[src/rtl/core_pkt_pkg.sv]
// core_pkt_pkg: flit types, FSM states and head-field offsets shared by packetizer/depacketizer
package core_pkt_pkg;
    localparam logic [1:0] FLIT_HEAD   = 2'b00;
    localparam logic [1:0] FLIT_BODY   = 2'b01;
    localparam logic [1:0] FLIT_TAIL   = 2'b10;
    localparam logic [1:0] FLIT_SINGLE = 2'b11;

    typedef enum logic [1:0] {S_IDLE, S_HEAD, S_BODY} state_t;

    function automatic int dest_lsb(int fw, int db);
        return fw - 2 - db;
    endfunction

    function automatic int vc_lsb(int fw, int db, int vb);
        return fw - 2 - db - vb;
    endfunction

    function automatic int len_lsb(int fw, int db, int vb, int lb);
        return fw - 2 - db - vb - lb;
    endfunction
endpackage

[src/rtl/core_packetizer_if.sv]
// core_packetizer_if: message, payload-word and flit-injection signals of one injection port
interface core_packetizer_if #(
    parameter int FLIT_WIDTH      = 32,
    parameter int VC_PER_IN_PORTS = 2,
    parameter int VC_BITS         = 1,
    parameter int DEST_BITS       = 4,
    parameter int LEN_BITS        = 5
);
    logic                       msg_valid;
    logic                       msg_ready;
    logic [DEST_BITS-1:0]       msg_dest;
    logic [VC_BITS-1:0]         msg_vc;
    logic [LEN_BITS-1:0]        msg_len;
    logic [FLIT_WIDTH-3:0]      word_in;
    logic                       word_valid;
    logic                       word_ready;
    logic                       REn;
    logic [VC_PER_IN_PORTS-1:0] vc_full;
    logic [FLIT_WIDTH-1:0]      flit_out;
    logic                       v_flit_out;
    logic                       busy;

    modport master (
        output msg_valid, msg_dest, msg_vc, msg_len, word_in, word_valid, REn, vc_full,
        input  msg_ready, word_ready, flit_out, v_flit_out, busy
    );

    modport slave (
        input  msg_valid, msg_dest, msg_vc, msg_len, word_in, word_valid, REn, vc_full,
        output msg_ready, word_ready, flit_out, v_flit_out, busy
    );
endinterface

[src/rtl/core_packetizer.sv]
// core_packetizer: frames a descriptor plus payload words into head/body/tail flits; CORE_PKT_SEQ_EN adds an 8-bit head sequence number
module core_packetizer
    import core_pkt_pkg::*;
#(
    parameter int FLIT_WIDTH      = 32,
    parameter int VC_PER_IN_PORTS = 2,
    parameter int VC_BITS         = 1,
    parameter int DEST_BITS       = 4,
    parameter int LEN_BITS        = 5
) (
    input logic              clk,
    input logic              reset,
    core_packetizer_if.slave bus
);
`ifdef CORE_PKT_SEQ_EN
    localparam int SEQ_BITS = 8;
`else
    localparam int SEQ_BITS = 0;
`endif
    localparam int DL = dest_lsb(FLIT_WIDTH, DEST_BITS);
    localparam int VL = vc_lsb(FLIT_WIDTH, DEST_BITS, VC_BITS);
    localparam int LL = len_lsb(FLIT_WIDTH, DEST_BITS, VC_BITS, LEN_BITS);

    generate
        if (DEST_BITS + VC_BITS + LEN_BITS + SEQ_BITS > FLIT_WIDTH - 2) begin : g_bad_fields
            $error("core_packetizer: head fields do not fit in FLIT_WIDTH-2 bits");
        end
        if (VC_BITS != $clog2(VC_PER_IN_PORTS)) begin : g_bad_vc_bits
            $error("core_packetizer: VC_BITS must equal clog2(VC_PER_IN_PORTS)");
        end
    endgenerate

    state_t                state;
    logic [DEST_BITS-1:0]  dest_r;
    logic [VC_BITS-1:0]    vc_r;
    logic [LEN_BITS-1:0]   len_r;
    logic [LEN_BITS-1:0]   count;
    logic [FLIT_WIDTH-1:0] flit_q;
    logic                  v_q;
    logic [FLIT_WIDTH-1:0] head_flit;
    logic                  go;
`ifdef CORE_PKT_SEQ_EN
    logic [7:0]            seq;
`endif

    assign go             = bus.REn & ~bus.vc_full[vc_r];
    assign bus.msg_ready  = state == S_IDLE;
    assign bus.busy       = state != S_IDLE;
    assign bus.word_ready = (state == S_BODY) & go;
    assign bus.flit_out   = flit_q;
    assign bus.v_flit_out = v_q;

    // head/single flit assembled from the latched descriptor
    always_comb begin
        head_flit = '0;
        head_flit[FLIT_WIDTH-1 -: 2] = (len_r == '0) ? FLIT_SINGLE : FLIT_HEAD;
        head_flit[DL +: DEST_BITS] = dest_r;
        head_flit[VL +: VC_BITS] = vc_r;
        head_flit[LL +: LEN_BITS] = len_r;
`ifdef CORE_PKT_SEQ_EN
        head_flit[7:0] = seq;
`endif
    end

    // framing FSM with registered flit output; idle cycles drop valid but hold the flit
    always_ff @(posedge clk) begin
        if (!reset) begin
            state  <= S_IDLE;
            count  <= '0;
            flit_q <= '0;
            v_q    <= 1'b0;
            dest_r <= '0;
            vc_r   <= '0;
            len_r  <= '0;
`ifdef CORE_PKT_SEQ_EN
            seq    <= '0;
`endif
        end else begin
            v_q <= 1'b0;
            case (state)
                S_IDLE: if (bus.msg_valid) begin
                    dest_r <= bus.msg_dest;
                    vc_r   <= bus.msg_vc;
                    len_r  <= bus.msg_len;
                    count  <= bus.msg_len;
                    state  <= S_HEAD;
                end
                S_HEAD: if (go) begin
                    flit_q <= head_flit;
                    v_q    <= 1'b1;
                    state  <= (len_r == '0) ? S_IDLE : S_BODY;
`ifdef CORE_PKT_SEQ_EN
                    seq    <= seq + 8'd1;
`endif
                end
                S_BODY: if (go && bus.word_valid) begin
                    flit_q <= {(count == LEN_BITS'(1)) ? FLIT_TAIL : FLIT_BODY, bus.word_in};
                    v_q    <= 1'b1;
                    count  <= count - LEN_BITS'(1);
                    state  <= (count == LEN_BITS'(1)) ? S_IDLE : S_BODY;
                end
                default: state <= S_IDLE;
            endcase
        end
    end
endmodule

[src/flat_wrapper.sv]
// flat-port wrapper written by rule: the top's interface ports become plain ports
module core_packetizer_flat import core_pkt_pkg::*;
#(
    parameter int FLIT_WIDTH      = 32,
    parameter int VC_PER_IN_PORTS = 2,
    parameter int VC_BITS         = 1,
    parameter int DEST_BITS       = 4,
    parameter int LEN_BITS        = 5
)
  (clk, reset, bus_msg_valid, bus_msg_dest, bus_msg_vc, bus_msg_len, bus_word_in, bus_word_valid, bus_REn, bus_vc_full, bus_msg_ready, bus_word_ready, bus_flit_out, bus_v_flit_out, bus_busy);
  core_packetizer_if #(.FLIT_WIDTH(FLIT_WIDTH), .VC_PER_IN_PORTS(VC_PER_IN_PORTS), .VC_BITS(VC_BITS), .DEST_BITS(DEST_BITS), .LEN_BITS(LEN_BITS)) bus_i ();
  input logic clk;
  input logic reset;
  input wire logic [$bits(bus_i.msg_valid)-1:0] bus_msg_valid;
  input wire logic [$bits(bus_i.msg_dest)-1:0] bus_msg_dest;
  input wire logic [$bits(bus_i.msg_vc)-1:0] bus_msg_vc;
  input wire logic [$bits(bus_i.msg_len)-1:0] bus_msg_len;
  input wire logic [$bits(bus_i.word_in)-1:0] bus_word_in;
  input wire logic [$bits(bus_i.word_valid)-1:0] bus_word_valid;
  input wire logic [$bits(bus_i.REn)-1:0] bus_REn;
  input wire logic [$bits(bus_i.vc_full)-1:0] bus_vc_full;
  output wire logic [$bits(bus_i.msg_ready)-1:0] bus_msg_ready;
  output wire logic [$bits(bus_i.word_ready)-1:0] bus_word_ready;
  output wire logic [$bits(bus_i.flit_out)-1:0] bus_flit_out;
  output wire logic [$bits(bus_i.v_flit_out)-1:0] bus_v_flit_out;
  output wire logic [$bits(bus_i.busy)-1:0] bus_busy;
  assign bus_i.msg_valid = bus_msg_valid;
  assign bus_i.msg_dest = bus_msg_dest;
  assign bus_i.msg_vc = bus_msg_vc;
  assign bus_i.msg_len = bus_msg_len;
  assign bus_i.word_in = bus_word_in;
  assign bus_i.word_valid = bus_word_valid;
  assign bus_i.REn = bus_REn;
  assign bus_i.vc_full = bus_vc_full;
  assign bus_msg_ready = bus_i.msg_ready;
  assign bus_word_ready = bus_i.word_ready;
  assign bus_flit_out = bus_i.flit_out;
  assign bus_v_flit_out = bus_i.v_flit_out;
  assign bus_busy = bus_i.busy;
  core_packetizer #(.FLIT_WIDTH(FLIT_WIDTH), .VC_PER_IN_PORTS(VC_PER_IN_PORTS), .VC_BITS(VC_BITS), .DEST_BITS(DEST_BITS), .LEN_BITS(LEN_BITS)) u_core (.clk(clk), .reset(reset), .bus(bus_i));
endmodule
[config.mk]
export PLATFORM = ihp-sg13g2
export DESIGN_NAME = core_packetizer_flat
export DESIGN_NICKNAME = d
export VERILOG_FILES = /design/src/rtl/core_pkt_pkg.sv /design/src/rtl/core_packetizer_if.sv /design/src/rtl/core_packetizer.sv /design/src/flat_wrapper.sv
export SDC_FILE = /design/constraint.sdc
export NUM_CORES = 1
export LEC_CHECK = 0
export BUFFER_PORTS_ARGS = -buffer_cell sg13g2_buf_2
export CORE_MARGIN = 20
export CORE_UTILIZATION = 41
export CTS_CLUSTER_SIZE = 7
export DETAILED_ROUTE_END_ITERATION = 12
export GPL_TIMING_DRIVEN = 0
export PLACE_DENSITY = 0.67
export SLEW_MARGIN = 10
export SYNTH_ARGS = -nofsm -noshare
export SYNTH_HDL_FRONTEND = slang
export SYNTH_SLANG_ARGS = --single-unit
[constraint.sdc]
create_clock -name clk -period 1.05 [get_ports clk]
set_input_delay 0.105 -clock clk [delete_from_list [all_inputs] [get_ports clk]]
set_output_delay 0.105 -clock clk [all_outputs]
set_load 0.01 [all_outputs]
; ---- Yosys cells after proc, flatten, opt, wreduce, memory -nomap -nowiden
; Cells that the tools add are included.
[totals]
rom_bits = 0
input_bits = 47
ramBits = 0
regBits = 50
memories = 0
latchBits = 0
[classes]
div_mod_pow = 0
n_reduce_logical = 10
mul = 0
mux = 19
shift = 0
bitwise = 3
magnitude_cmp = 1
addsub = 1
eq_ne = 6
[op_table]
columns = operator, n
row1 = two-way mux 32 bit, 2
row2 = case mux 32 bit (2 select lines), 1
row3 = two-way mux 2 bit, 7
row4 = two-way mux 5 bit, 2
row5 = case mux 5 bit (2 select lines), 1
row6 = AND reduction 3 bit, 3
row7 = case mux 2 bit (3 select lines), 1
row8 = nonzero test 2 bit, 3
row9 = == test 5 x 1 -> 1 bit (second input constant), 1
row10 = logical NOT 5 bit, 1
row11 = subtractor 5 x 1 -> 5 bit (second input constant), 1
row12 = two-way mux 1 bit, 4
row13 = != test 2 bit (second input constant), 2
row14 = AND 1 bit, 2
row15 = == test 2 x 1 -> 1 bit (second input constant), 1
row16 = == test 2 bit (second input constant), 1
row17 = logical NOT 2 bit, 1
row18 = < comparator 1 x 2 -> 1 bit (second input constant), 1
row19 = != test 2 x 1 -> 1 bit (second input constant), 1
row20 = case mux 1 bit (2 select lines), 1
row21 = AND reduction 2 bit, 1
row22 = logical AND 1 bit, 1
row23 = NOT 1 bit, 1

; ---- Depth between registers and ports, before layout
[logic_depth]
word_depth = 7
mapped_depth = 6

; ---- Worst setup path before layout
; No wires, ideal clock.
[synth_timing]
path_type = register to register
from = register u_core.vc_r
to = register u_core.flit_q[0] (netlist: u_core.bus.flit_out[0])
arrival_time_ns = 0.903
path_slack_ns = 0.025
stages_incl_launch_ff = 7
setup_time_ns = 0.121
cell_sequence = dfrbpq_1 mux2_2 or2_1 buf_4 o21ai_1 buf_4 o21ai_1
[synth_via]
elab_chain_len = 7
elab_cells_between_ends = 8
classes_between = eq/ne: 2 / mux: 2 / bitwise: 2 / reduce/logical: 2
[synth_lines]
columns = element, line
row1 = "start, declared", core_packetizer.sv:35  ; logic [VC_BITS-1:0] vc_r;
row2 = "start signal, assigned", core_packetizer.sv:83  ; vc_r <= bus.msg_vc;
row3 = two-way mux 1 bit (not written as such) * (2 in a row), core_packetizer.sv:46  ; assign go = bus.REn & ~bus.vc_full[vc_r];
row4 = NOT 1 bit *, core_packetizer.sv:46
row5 = AND 1 bit *, core_packetizer.sv:46
row6 = logical AND 1 bit, core_packetizer.sv:96  ; S_BODY: if (go && bus.word_valid) begin
row7 = != test 2 bit (no line), --
row8 = AND reduction 3 bit (no line) *, --
row9 = "end signal, assigned", core_packetizer.sv:89  ; flit_q <= head_flit;
row10 = "end signal, assigned", core_packetizer.sv:97  ; flit_q <= {(count == LEN_BITS'(1)) ? FLIT_TAIL : FLIT_BODY, bus.word_in};
row11 = "end, declared", core_packetizer.sv:38  ; logic [FLIT_WIDTH-1:0] flit_q;
; Every way passes the cells marked *; elsewhere a longest branch is shown, timed or not. The select of a mux whose other input is x is not followed.
; A chain may end at the register's enable or synchronous reset.

; ---- Final worst setup path
[layout_timing]
from = register u_core.vc_r
to = output bus_word_ready
[layout_via]
elab_chain_len = 5
[layout_lines]
columns = element, line
row1 = two-way mux 1 bit (not written as such) (2 in a row), core_packetizer.sv:46
row2 = NOT 1 bit, core_packetizer.sv:46
row3 = AND 1 bit, core_packetizer.sv:46
row4 = AND 1 bit, core_packetizer.sv:49  ; assign bus.word_ready = (state == S_BODY) & go;
row5 = "end, declared", flat_wrapper.sv:23  ; output wire logic [$bits(bus_i.word_ready)-1:0] bus_word_ready;
; No other way between the ends. The select of a mux whose other input is x is not followed.

==> results.md <==
- Metal4 Routed Length: 213 um
- Share of layout cells above drive strength 1: 33.8%
- Critical path arrival: 1.10 ns
- Total CTS buffers: 9
- Clock-pin slew on the worst setup and hold paths: 0.05 ns
- Final WL: 10900 um
- Fin worst setup slack: -0.156 ns
- Mapped Avg Cell Area: 16.3 um^2
- Mapped Area: 0.00454 mm^2
- DP Area: 0.00577 mm^2
- Final Total Pwr: 3980 uW
- Rows: 27
- Slew HR: 91.7%
- Final Cell Area: 0.00671 mm^2
- Endpoints failing setup: 40
- Largest net degree at the start of global routing: 9
- Initial DRC Count: 71
- I/O pin count: 83
- Post-route ant nets: 0
- Crit Path Category: flop to output pin
- Non-filler cells, final: 471
- Antenna violations before repair: 0
- Register area share after synthesis: 54.0%
- Crit-path cells: mux2_2 > or2_1 > buf_8 > buf_16 > buf_16 > nor2_2 > buf_2
- Post-layout nets: 514
- RSZ-0062 raised after global routing: yes
- Minimum clock period: 1.21 ns
- Post-synth cell types: 27
- DR vias/cell: 5.12
- CP top delay family: buffers and inverters
- Number of global-route vias before repair: 2547
- Worst-path fanout max: 4
- Crit path launch type: flop
- Grt total ovfl: 0
- First-pass DRT Iterations: 4
- Pwr dens: 594 mW/mm^2
- WL per Instance: 23.2 um
- Area growth syn-to-layout: 47.8%
- Peak supply drop: 8.55 mV
- Cells after Synth: 278
- Crit path top cell by count: buf_16
- Synth area leader: dfrbpq_1
- Die area: 0.0211 mm^2
- Area contributors post-synth: dfrbpq_1, o21ai_1, a21oi_1
- Wl on Metal2: 6360 um
- Worst Tran Pin Value: 0.209 ns
- Yosys reg bits: 50
- Max_cap viols: 0
- Warnings, synthesis: 1
- Htree depth: 3
- Total GRT Usage: 6.97%
- Fin. max-slew vios: 0
- Port bufs: 82
- Hold WC Path Type: input pin to flop
- Placed Cells: 427
- Clock skew: 0.00895 ns
- Leak pwr: 0.291 uW
- Total negative slack: -4.09 ns
- N_diodes: 0
- Post-synth top area share: 54.0%
- CP required: 0.94 ns
- Hold Fails Final Rpt: 0
- Core Area: 0.0107 mm^2
- CP max stage cell: dfrbpq_2
- CTS Buffer Depth: 2
- Post-DP HPWL: 8090 um
- CP peak stage delay: 0.20 ns
- Peak Freq: 829 MHz
- Die Y: 145 um
- TritonCTS Sinks: 50
- Worst-skew pair later-pin latency: 0.23 ns
- Initial Utilization: 42.5%
- Tap cells: 0
- Via count: 2410
- Global-route wire length before repair: 16500 um
- WL Metal3: 4370 um
- Status: complete, but fails checks
- Worst path bufs/invs: 4
- Final period util: 115%
- Die W: 145 um
- Failing checks: setup timing
- Max-fanout violation count: 0
- DRC errors left: 0
- GP Congestion: 0.523
- TritonCTS clock tree: built
- Root buffer cell: buf_4
- Critical Path End Type: output pin
## per-layer routing
metal   part of all wire (%)  vias to the layer above  global-route usage, %
Metal1                     -                     1314                      -
Metal2                    58                     1052                   18.8
Metal3                    40                       44                   10.2
Metal4                   1.9                        0                      0
Metal5                     0                        -                      0
## through the flow
step | util [%] | hold slack [ns] | setup slack (ns)
global placement | 52.8 | 0.266 | -0.118
global route | 62.8 | 0.00294 | -0.212
floorplan | - | 0.195 | 0.0252
finish | 62.8 | 0.0325 | -0.156
CTS | 61.4 | 0.0170 | -0.171
detailed placement | 54.0 | 0.270 | -0.439
## state kept, by name (all words and copies together) (netlist names)
| register | flops |
|---|---|
| u_core.bus.flit_out | 32 |
| u_core.count | 5 |
| u_core.len_r | 5 |
| u_core.dest_r | 4 |
| u_core.state | 2 |
| u_core.bus.v_flit_out | 1 |
| u_core.vc_r | 1 |
## report_power, final
| part | internal (uW) | switching, uW |
|---|---|---|
| Clock | 334 | 441 |
| Sequential | 2650 | 30.7 |
| Combinational | 278 | 253 |
## worst reg2reg max path, stage delays in order, from the launching register on
cell and delay (ns):
dfrbpq_2 0.20, mux2_2 0.19, or2_1 0.13, buf_8 0.09, o21ai_1 0.17, buf_4 0.16, buf_8 0.09, o21ai_1 0.06
## final cells by class
cell class              count  area (um^2)
tie cells                  50          363
plain buffers              19          283
flip-flops and latches     50         2450
repair buffers            129         1410
inverters                  30          167
fillers                   562         3970
clock buffers               9          131
clock inverters             6         32.7
multi-input cells         178         1870
## cells in the final DEF (no fill, tap or decap)
cell type / n
a21o_1: 7
a21oi_1: 28
a21oi_2: 4
a221oi_1: 1
and2_1: 1
and3_1: 1
buf_1: 26
buf_16: 3
buf_2: 97
buf_4: 12
buf_8: 19
dfrbpq_1: 48
dfrbpq_2: 2
inv_1: 34
inv_2: 2
mux2_1: 12
mux2_2: 1
nand2_1: 33
nand2_2: 1
nand2b_1: 2
nand2b_2: 1
nand3_1: 5
nand4_1: 3
nor2_1: 4
nor2_2: 3
nor2b_1: 1
nor2b_2: 1
nor3_1: 10
nor3_2: 12
nor4_1: 3
nor4_2: 1
o21ai_1: 37
or2_1: 2
or3_1: 2
or4_1: 2
tiehi: 50
## final timing paths
path	slack, ns	start	endpoint	depth (start not counted)
hold / removal	0.03	bus_word_in[18]	u_core.bus.flit_out[18]	3
setup / recovery	-0.16	u_core.vc_r	bus_word_ready	7
setup reg to reg	-0.14	u_core.vc_r	u_core.bus.flit_out[5]	7
hold reg to reg	0.30	u_core.bus.flit_out[28]	u_core.bus.flit_out[28]	2
## repair_timing
action / CTS / global route
setup buffers: 26 / 4
cloned: 0 / 0
resized for setup: 72 / 18
pin swaps: 16 / 12
hold buffers: 0 / 0
setup endpoints to repair: 51 / 50
## cells in the mapped netlist (all sizes together)
master,instances
mux2,13
nor2,7
nand3,5
nor4,4
nand4,3
buf,19
nand2,34
and2,1
or4,2
or2,2
nand2b,3
inv,30
and3,1
tiehi,1
nor3,22
a221oi,1
a21o,7
dfrbpq,50
a21oi,32
o21ai,37
or3,2
nor2b,2
## logic make-up (layout without fill, tap and decap cells)
logic type / Yosys count / after routing / synth area share, %
mux: 13 / 13 / 5.24
flops: 50 / 50 / 54.0
compound gates: 77 / 77 / 16.1
buf+inv: 49 / 193 / 7.55
other cells: 1 / 50 / 0.160
simple gates: 88 / 88 / 17.0
Power figures use the tool's default switching activity.
